`src/rtl/fetch_stage.sv`:
```
// Instruction-fetch stage: owns the PC, issues one outstanding instruction-memory
// read at a time and delivers fetched words into the IF/ID register.
module fetch_stage #(
  parameter int              ADDR_W   = 32,
  parameter logic [ADDR_W-1:0] RESET_PC = '0
) (
  input  logic              clk,
  input  logic              reset,
  output logic [ADDR_W-1:0] pc,
  input  logic [ADDR_W-1:0] pc_next,
  input  logic              redirect,
  output logic              imem_req,
  output logic [ADDR_W-1:0] imem_addr,
  input  logic              imem_gnt,
  input  logic              imem_rvalid,
  input  logic [31:0]       imem_rdata,
  output logic              id_valid,
  output logic [31:0]       id_instr,
  output logic [ADDR_W-1:0] id_pc,
  input  logic              id_ready
);

  typedef enum logic [2:0] {
    BOOT,
    ISSUE,
    WAIT,
    HOLD,
    DROP
  } state_t;

  state_t            state_q;
  logic [ADDR_W-1:0] pc_q;
  logic [ADDR_W-1:0] id_pc_q;
  logic [31:0]       id_instr_q;
  logic [31:0]       hold_q;
  logic              id_valid_q;
  logic              req_q;

  logic slot_free;
  logic resp_owed;

  assign slot_free = !id_valid_q || id_ready;

  // A redirect must still absorb a response that memory has already committed to.
  assign resp_owed = ((state_q == WAIT)  && !imem_rvalid) ||
                     ((state_q == ISSUE) &&  imem_gnt)    ||
                     ((state_q == DROP)  && !imem_rvalid);

  always_ff @(posedge clk or posedge reset) begin
    if (reset) begin
      state_q    <= BOOT;
      pc_q       <= RESET_PC;
      id_valid_q <= 1'b0;
      id_instr_q <= '0;
      id_pc_q    <= '0;
      hold_q     <= '0;
      req_q      <= 1'b0;
    end else begin
      if (id_valid_q && id_ready) begin
        id_valid_q <= 1'b0;
      end

      if (redirect) begin
        pc_q       <= pc_next;
        id_valid_q <= 1'b0;
        hold_q     <= '0;
        state_q    <= resp_owed ? DROP : ISSUE;
        req_q      <= !resp_owed;
      end else begin
        case (state_q)
          BOOT: begin
            state_q <= ISSUE;
            req_q   <= 1'b1;
          end
          ISSUE: begin
            if (imem_gnt) begin
              state_q <= WAIT;
              req_q   <= 1'b0;
            end
          end
          WAIT: begin
            if (imem_rvalid) begin
              if (slot_free) begin
                id_valid_q <= 1'b1;
                id_instr_q <= imem_rdata;
                id_pc_q    <= pc_q;
                pc_q       <= pc_next;
                state_q    <= ISSUE;
                req_q      <= 1'b1;
              end else begin
                hold_q  <= imem_rdata;
                state_q <= HOLD;
              end
            end
          end
          HOLD: begin
            if (slot_free) begin
              id_valid_q <= 1'b1;
              id_instr_q <= hold_q;
              id_pc_q    <= pc_q;
              pc_q       <= pc_next;
              state_q    <= ISSUE;
              req_q      <= 1'b1;
            end
          end
          DROP: begin
            if (imem_rvalid) begin
              state_q <= ISSUE;
              req_q   <= 1'b1;
            end
          end
          default: begin
            state_q <= BOOT;
            req_q   <= 1'b0;
          end
        endcase
      end
    end
  end

  assign pc        = pc_q;
  assign imem_addr = pc_q;
  assign imem_req  = req_q;
  assign id_valid  = id_valid_q;
  assign id_instr  = id_instr_q;
  assign id_pc     = id_pc_q;

endmodule

```
`config.mk`:
```
export PLATFORM = ihp-sg13g2
export DESIGN_NAME = fetch_stage
export DESIGN_NICKNAME = d
export VERILOG_FILES = /design/src/rtl/fetch_stage.sv
export SDC_FILE = /design/constraint.sdc
export NUM_CORES = 1
export LEC_CHECK = 0
export ABC_AREA = 0
export BUFFER_PORTS_ARGS = -buffer_cell sg13g2_buf_2
export CAP_MARGIN = 10
export CORE_MARGIN = 20
export CORE_UTILIZATION = 57
export CTS_BUF_LIST = sg13g2_buf_4 sg13g2_buf_8
export DETAILED_ROUTE_END_ITERATION = 7
export PLACE_DENSITY_LB_ADDON = 0.3
export SLEW_MARGIN = 20
export SYNTH_ARGS = -nofsm -noshare
export SYNTH_HDL_FRONTEND = slang
export SYNTH_SLANG_ARGS = --single-unit
```
`constraint.sdc`:
```
create_clock -name clk -period 5.2 [get_ports clk]
set_clock_uncertainty 0.15 [all_clocks]
set_input_delay 0.78 -clock clk [delete_from_list [all_inputs] [get_ports clk]]
set_output_delay 0.78 -clock clk [all_outputs]
set_load 0.02 [all_outputs]
```
==> metrics.cfg, run 1 <==
[detailed_routing]
remaining_drc_errors=0
ant_nets=0
drt_first_iter_violations=174
firstDrtPassIters=4
wl_metal4_um=107
viasPerCell=5.81
routed-wl-metal3_mm=10.4
wl_per_cell_um=30.9
highest_layer=Metal4
num_vias=4168
route.layer.metal2.wl_mm=11.7
drt_wl_total_mm=22.2

[worst_setup_path]
critPathCapture=id_instr[12]
timing.rr.start=state_q[2]
cp_common_cell=buf_1
worstRegToRegCells=7
crit_buf_inv=5
required_ps=5350
cp_slowest_cell=nor4_2
path_depth=7
cp-start-kind=input port
rrSetupSlack_ps=3180
worstSetupPathType=in -> reg
cp_top_family=buffers and inverters
crit_start=redirect
slowest_delay_ps=300
cp_max_fo=8
endpoint_kind=flop
path_cells=buf_2, nor4_2, buf_1, buf_1, buf_1, buf_1, mux2_1
crit_arrival_ps=2290
r2r-end=id_instr[12]

[worst_hold_path]
hold_depth=2
hold_class=reg -> reg

[timing]
drv_fanout=1
relSlewSlack_pct=88.3
grt_setup_unrepaired=no
setup_violations=0
final.period_utilization_pct=41.2
finalMaxSlewViolations=0
finalHoldViolCount=0
fmax_ghz=0.467
finalCriticalPeriod_ps=2140
worst_pin_slew_ps=294
tns_ps=0

[clock_tree]
clk_pin_slew_ps=40
ctsResizeCount=0
cts_root_buf=buf_4
clk_latency_ps=420
cts_tree=done
cts_hold_buf=0
cts.sinks=133
ctsLongestPathBuffers=3
htreeDepth=5
cts_buffers=49
cts_setup_buffers=0

[placed_design]
dp_cells=664
gp_congestion=0.514
dpl.hpwl_mm=17.4
portBuffers=199

[cells_and_area]
fin_cells=718
n_antenna_cell=0
final_common_cell=buf_2
layout-drive-gt1-share_pct=35.2
layout_common_cells=buf_2 (199), dfrbpq_1 (133), mux2_1 (129)
nets=785
syn_to_final_growth_pct=20.3

[synthesis]
synth-compound-area-share_pct=4.37
synth_mux_area_share_pct=21.4
seq_area_frac_synth_pct=59.4
synthSimpleGateAreaFrac_pct=6.59
ys_ff_latch=133
yosys_warnings=1
synth_fp_nets=542
synthXorXnorAreaFrac_pct=0
synth_comb_area_leader=multiplexers
synth_cells=472
syn_avg_cell_area_um2=23.2
syn_area_mm2=0.0110
synthDistinctLibCells=28

[run_status]
violations=fanout limit
status=complete, but fails checks

[grt]
grt_pass1_wl_mm=33.4
grt_remaining_overflow=0
antenna_found_initial=0
grt_max_degree=17
grtUsageTotal_pct=9.25
grt_pass1_vias=4591

[floorplan]
ios=200
tapCellCount=0
dieArea_mm2=0.0319
fp.dieH_um=179
die_w_um=179
row_count=35
start_util_pct=59.9
core-area_mm2=0.0183

[power_and_ir_drop]
powerDensity_mw_per_mm2=281
leakage_nw=420
peakVddDrop_uv=3760

[run]
drv_cap=0

==> worst min path at each step <==
stage	from	end	slack, ps
2_1_floorplan	hold_q[0]	hold_q[0]	120
3_3_place_gp	hold_q[8]	hold_q[8]	130
3_5_place_dp	hold_q[28]	hold_q[28]	140
4_1_cts	hold_q[1]	hold_q[1]	150
5_1_grt	hold_q[29]	hold_q[29]	160
6_report	hold_q[23]	hold_q[23]	150
==> tightest hold or removal path: cells and delay by family (launching register included) <==
kind | cells | cell delay, ps
AO/OA/AOI/OAI | 1 | 50
AND/OR/NAND/NOR | 1 | 30
flip-flops | 1 | 180
==> metrics by stage <==
| stage | cell area [µm²] | hold WS, ps | total power [W] | util (%) | setup slack [ps] |
|---|---|---|---|---|---|
| 2_1_floorplan | 11000 | 123 | 0.00266 | - | 1790 |
| 3_3_place_gp | 12300 | 131 | 0.00296 | 67.3 | 2700 |
| 3_5_place_dp | 12300 | 136 | 0.00298 | 67.3 | 2610 |
| 4_1_cts | 13200 | 147 | 0.00373 | 72.1 | 3050 |
| 5_1_grt | 13200 | 157 | 0.00386 | 72.1 | 2930 |
| 6_report | 13200 | 147 | 0.00371 | 72.1 | 3060 |
==> registers in the layout, summed over array words and instances, names as in the netlist <==
register	cells
id_valid	1
id_instr	32
imem_req	1
state_q	3
hold_q	32
imem_addr	32
id_pc	32
==> power breakdown <==
group          internal, W  switching [W]
combinational     0.000487       0.000517
sequential         0.00182       0.000135
clock             0.000459       0.000293
total              0.00277       0.000946
==> cell usage after synthesis <==
cell	n	share of area, %
a21o_1	3	0.35
a21oi_1	35	2.9
a221oi_1	3	0.40
a22oi_1	4	0.40
and2_1	1	0.083
and4_1	1	0.13
buf_1	38	2.5
buf_16	2	0.83
buf_2	1	0.083
buf_4	5	0.66
buf_8	18	3.9
dfrbpq_1	133	59
inv_1	6	0.30
mux2_1	129	21
nand2_1	70	4.6
nand2_2	1	0.099
nand2b_1	1	0.083
nand3_1	2	0.17
nand4_1	1	0.099
nor2_1	4	0.26
nor2_2	2	0.20
nor2b_1	3	0.25
nor2b_2	1	0.12
nor3_1	1	0.083
nor4_1	1	0.099
nor4_2	1	0.20
o21ai_1	4	0.33
or2_1	1	0.083
==> cell families (layout without fill, tap and decap cells) <==
kind of cell,after synthesis,after routing
AOI/OAI and AO/OA,49,49
buffers and inverters,70,316
DFF,133,133
muxes,129,129
and+or+nand+nor,91,91
==> layout make-up <==
cell class | count | area (µm²)
flip-flops and latches | 133 | 6520
inverters | 6 | 32.7
clock buffers | 49 | 856
repair buffers | 256 | 2220
fillers | 766 | 5100
clock inverters | 5 | 27.2
multi-input cells | 269 | 3540
==> routing by layer <==
| layer | global-route usage (%) | vias to the layer above |
|---|---|---|
| Metal2 | 23.0 | 1955 |
| Metal3 | 14.9 | 23 |
| Metal1 | - | 2190 |
| Metal5 | 0 | - |
| Metal4 | 0 | 0 |
Power figures use the tool's default switching activity.
==> run 2, diff against run 1 <==
--- a/config.mk
+++ b/config.mk
@@ -9,7 +9,7 @@
 export BUFFER_PORTS_ARGS = -buffer_cell sg13g2_buf_2
 export CAP_MARGIN = 10
 export CORE_MARGIN = 20
-export CORE_UTILIZATION = 57
+export CORE_UTILIZATION = 48
 export CTS_BUF_LIST = sg13g2_buf_4 sg13g2_buf_8
 export DETAILED_ROUTE_END_ITERATION = 7
 export PLACE_DENSITY_LB_ADDON = 0.3
==> constraint.sdc (replaced) <==
create_clock -name clk -period 1.8 [get_ports clk]
set_clock_uncertainty 0.15 [all_clocks]
set_input_delay 0.27 -clock clk [delete_from_list [all_inputs] [get_ports clk]]
set_output_delay 0.27 -clock clk [all_outputs]
set_load 0.02 [all_outputs]
==> metrics.cfg, run 2 (synthesis gave the netlist of run 1 again) <==
[run_status]
status=complete, but fails checks
violations=fanout limit

[grt]
grt_remaining_overflow=0
grtUsageTotal_pct=8.59
grt_max_degree=17
grt_pass1_vias=4776
grt_pass1_wl_mm=35.1
antenna_found_initial=0

[run]
drv_cap=0

[clock_tree]
ctsLongestPathBuffers=3
cts_setup_buffers=0
htreeDepth=5
cts_root_buf=buf_8
clk_latency_ps=300
cts.sinks=133
cts_tree=done
clk_pin_slew_ps=30
cts_buffers=49

[cells_and_area]
final.fill_count=1029
layout_common_cells=buf_2 (208), dfrbpq_1 (133), mux2_1 (129)
final_common_cell=buf_2
layout-drive-gt1-share_pct=35.3
nets=823
n_antenna_cell=0
syn_to_final_growth_pct=28.7

[timing]
fmax_ghz=0.623
worst_pin_slew_ps=334
finalMaxSlewViolations=0
finalCriticalPeriod_ps=1610
tns_ps=0
grt_setup_unrepaired=no
drv_fanout=1
relSlewSlack_pct=86.7
setup_violations=0
finalHoldViolCount=0
fin_hold_ws_ps=14.6
final.period_utilization_pct=89.2

[power_and_ir_drop]
power.share.clock_pct=25.3
p_int_w=0.00874
peakVddDrop_uv=7740
leakage_nw=632
netSwitchingPower_w=0.00286
share_comb_of_total_power_pct=25.9
switching_share_pct=24.7
p_seq_share_pct=48.8
powerDensity_mw_per_mm2=822

[worst_setup_path]
worstSetupPathType=in -> reg
required_ps=1830
cp-start-kind=input port
endpoint_kind=flop
cp_max_fo=8
worstRegToRegCells=5
crit_arrival_ps=1640

[placed_design]
portBuffers=199
gp_congestion=0.600
dpl.hpwl_mm=17.9

[floorplan]
row_count=39
die_w_um=191
ios=200
core-area_mm2=0.0222
dieArea_mm2=0.0365
fp.dieH_um=191
start_util_pct=49.3
tapCellCount=0

[detailed_routing]
routed-wl-metal3_mm=11.2
wl_per_cell_um=31.5
route.layer.metal2.wl_mm=12.5
drt_wl_total_mm=23.8
viasPerCell=5.79
drt_first_iter_violations=163
ant_nets=0
firstDrtPassIters=4
num_vias=4375
wl_metal4_um=211
remaining_drc_errors=0

[worst_hold_path]
hold_depth=3
hold_class=in -> reg

## run 2: changes by cell type in the layout (fill, tap and decap cells not counted), moves of 6 or more
cell / change
buf_2: +9
buf_4: -31
buf_1: -6
dlygate4sd3_1: +31
buf_8: +35
## run 2: final cells by class
| cell class | count | area (µm²) | area share, % |
|---|---|---|---|
| sequential | 133 | 6520 | 46.2 |
| multi-input combinational | 269 | 3540 | 25.1 |
| clock buffer | 49 | 1160 | 8.19 |
| clock inverter | 5 | 27.2 | 0.193 |
| timing repair buffer | 294 | 2840 | 20.1 |
| inverter | 6 | 34.5 | 0.244 |
## run 2: routing by layer
layer | GRT usage [%] | part of all wire (%)
Metal2 | 20.6 | 52
Metal3 | 14.4 | 47
Metal4 | 0.0494 | 0.88
Metal5 | 0 | 0
## run 2: worst max-delay path, stage by stage
cell,delay [ps]
dlygate4sd3_1,360
buf_2,130
nor4_2,220
buf_2,200
buf_1,240
mux2_1,210
## run 2: final timing paths
path / endpoint / from / slack, ps
setup / recovery: id_instr[21] / redirect / 190
hold / removal: hold_q[24] / imem_rdata[24] / 10
setup reg to reg: imem_addr[11] / id_valid / 260
hold reg to reg: hold_q[4] / hold_q[4] / 140
max in group asynchronous: imem_addr[8] / reset / 900
min in group asynchronous: hold_q[17] / reset / 90
## run 2: what timing repair did
action	4_1_cts	5_1_grt
gates resized for setup	0	0
hold endpoints to repair	21	9
hold buffers	22	9
## run 2: metrics by stage
step / power (W) / area, µm² / std cells / utilization (%) / setup slack [ps]
CTS: 0.0117 / 14000 / 747 / 62.9 / 187
finish: 0.0116 / 14100 / 756 / 63.5 / 194
global route: 0.0121 / 14100 / 756 / 63.5 / 121
floorplan: 0.00767 / 11000 / 472 / - / 9.72
global placement: 0.00860 / 12400 / 671 / 55.9 / 218
detailed placement: 0.00866 / 12400 / 671 / 55.9 / 165
## run 2: power by group through the flow
| stage | sequential [W] | combinational (W) | clock [W] |
|---|---|---|---|
| finish | 0.00566 | 0.00300 | 0.00294 |
| global route | 0.00575 | 0.00321 | 0.00311 |
| CTS | 0.00566 | 0.00303 | 0.00298 |
| detailed placement | 0.00568 | 0.00298 | 0 |
| global placement | 0.00567 | 0.00294 | 0 |
| floorplan | 0.00610 | 0.00157 | 0 |
==> run 3, diff against run 2 <==
--- a/config.mk
+++ b/config.mk
@@ -9,9 +9,10 @@
 export BUFFER_PORTS_ARGS = -buffer_cell sg13g2_buf_2
 export CAP_MARGIN = 10
 export CORE_MARGIN = 20
-export CORE_UTILIZATION = 48
+export CORE_UTILIZATION = 40
 export CTS_BUF_LIST = sg13g2_buf_4 sg13g2_buf_8
 export DETAILED_ROUTE_END_ITERATION = 7
+export MAX_ROUTING_LAYER = Metal4
 export PLACE_DENSITY_LB_ADDON = 0.3
 export SLEW_MARGIN = 20
 export SYNTH_ARGS = -nofsm -noshare
==> metrics.cfg, run 3 (synthesis gave the netlist of run 1 again) <==
[cells_and_area]
syn_to_final_growth_pct=31.9
layout_common_cells=buf_2 (210), dfrbpq_1 (133), mux2_1 (129)
layout-drive-gt1-share_pct=34.4
fin_area_mm2=0.0145
nets=846
fin_cells=779
final_common_cell=buf_2
n_antenna_cell=0

[detailed_routing]
num_vias=4431
wl_per_cell_um=31.3
viasPerCell=5.69
routed-wl-metal3_mm=11.6
firstDrtPassIters=4
route.layer.metal2.wl_mm=12.6
remaining_drc_errors=0
wl_metal4_um=315
ant_nets=0
drt_wl_total_mm=24.4
drt_first_iter_violations=231

[grt]
antenna_found_initial=0
grt_remaining_overflow=0
grtUsageTotal_pct=10.2
grt_pass1_wl_mm=35.2
grt_max_degree=17
grt_pass1_vias=4858

[clock_tree]
ctsResizeCount=0
cts_setup_buffers=0
clk_latency_ps=310
cts_tree=done
cts_root_buf=buf_8
htreeDepth=5
cts_buffers=49
cts.sinks=133
ctsLongestPathBuffers=3
clk_pin_slew_ps=30

[timing]
drv_fanout=1
relSlewSlack_pct=89.1
finalMaxSlewViolations=0
worst_pin_slew_ps=274
finalHoldViolCount=0
setup_violations=0
grt_setup_unrepaired=no
finalCriticalPeriod_ps=1530
fmax_ghz=0.654
tns_ps=0
final.period_utilization_pct=85.0

[floorplan]
fp.dieH_um=206
die_w_um=206
start_util_pct=40.8
ios=200
row_count=43
tapCellCount=0
dieArea_mm2=0.0423
core-area_mm2=0.0268

[worst_setup_path]
crit_buf_inv=2
worstSetupPathType=reg -> reg
timing.rr.start=state_q[2]
cp_slowest_cell=nor4_2
path_cells=nand2b_1, nor4_2, buf_2, buf_1, mux2_1
crit_start=state_q[2]
slowest_delay_ps=290
required_ps=1840
cp_max_fo=8
crit_arrival_ps=1570
cp_top_family=buffers and inverters
cp-start-kind=flop
endpoint_kind=flop

[power_and_ir_drop]
leakage_nw=896
powerDensity_mw_per_mm2=805
peakVddDrop_uv=6740

[placed_design]
gp_congestion=0.745
dp_cells=673
post_dp_cell_area_mm2=0.0124
dpl.hpwl_mm=18.1
portBuffers=199

[run]
drv_cap=0

[worst_hold_path]
min_from=redirect
hold_class=in -> reg

[run_status]
status=complete, but fails checks
violations=fanout limit

## run 3: what timing repair did
action / in CTS / in global routing
endpoints found under the hold margin: 32 / 20
endpoints found under the setup margin: 0 / 0
hold buffers: 32 / 20
## run 3: worst paths after layout
check	to	slack [ps]	cells past startpoint
max in group asynchronous	id_instr[0]	920	4
max	id_instr[14]	270	5
min in group asynchronous	id_instr[5]	240	3
min reg2reg	hold_q[6]	140	2
min	id_valid	20	2
max reg2reg	id_instr[14]	270	5
## run 3: power by group
part / internal (W) / total (W) / switching, W
logic: 0.00149 / 0.00303 / 0.00154
registers: 0.00527 / 0.00565 / 0.000379
clock network: 0.00199 / 0.00297 / 0.000971
total: 0.00876 / 0.0116 / 0.00289
## run 3: through the flow
stage | utilization (%) | hold slack, ps | power [W] | setup slack (ps)
after floorplan | - | 123 | 0.00767 | 9.72
after global placement | 46.3 | 133 | 0.00860 | 244
after detailed placement | 46.3 | 138 | 0.00864 | 189
after CTS | 52.7 | 0.452 | 0.0117 | 236
after global routing | 53.9 | 13.4 | 0.0121 | 144
final | 53.9 | 20.7 | 0.0116 | 270
## run 3: layout make-up
class,instances,area (µm²)
clock buffers,49,1160
fillers,1406,12400
multi-input cells,269,3540
clock inverters,5,27.2
flip-flops and latches,133,6520
repair buffers,317,3180
inverters,6,34.5
## run 3: worst reg2reg max path, stage delays in order, from the launching register on
cell	delay (ps)
dfrbpq_1	190
nand2b_1	150
nor4_2	290
buf_2	210
buf_1	230
mux2_1	210
## run 3: metal layers
metal	vias to the layer above	GRT usage, %	part of all wire (%)
Metal5	-	-	0
Metal4	0	0	1.3
Metal3	43	12.5	47
Metal1	2318	-	-
Metal2	2070	17.5	51
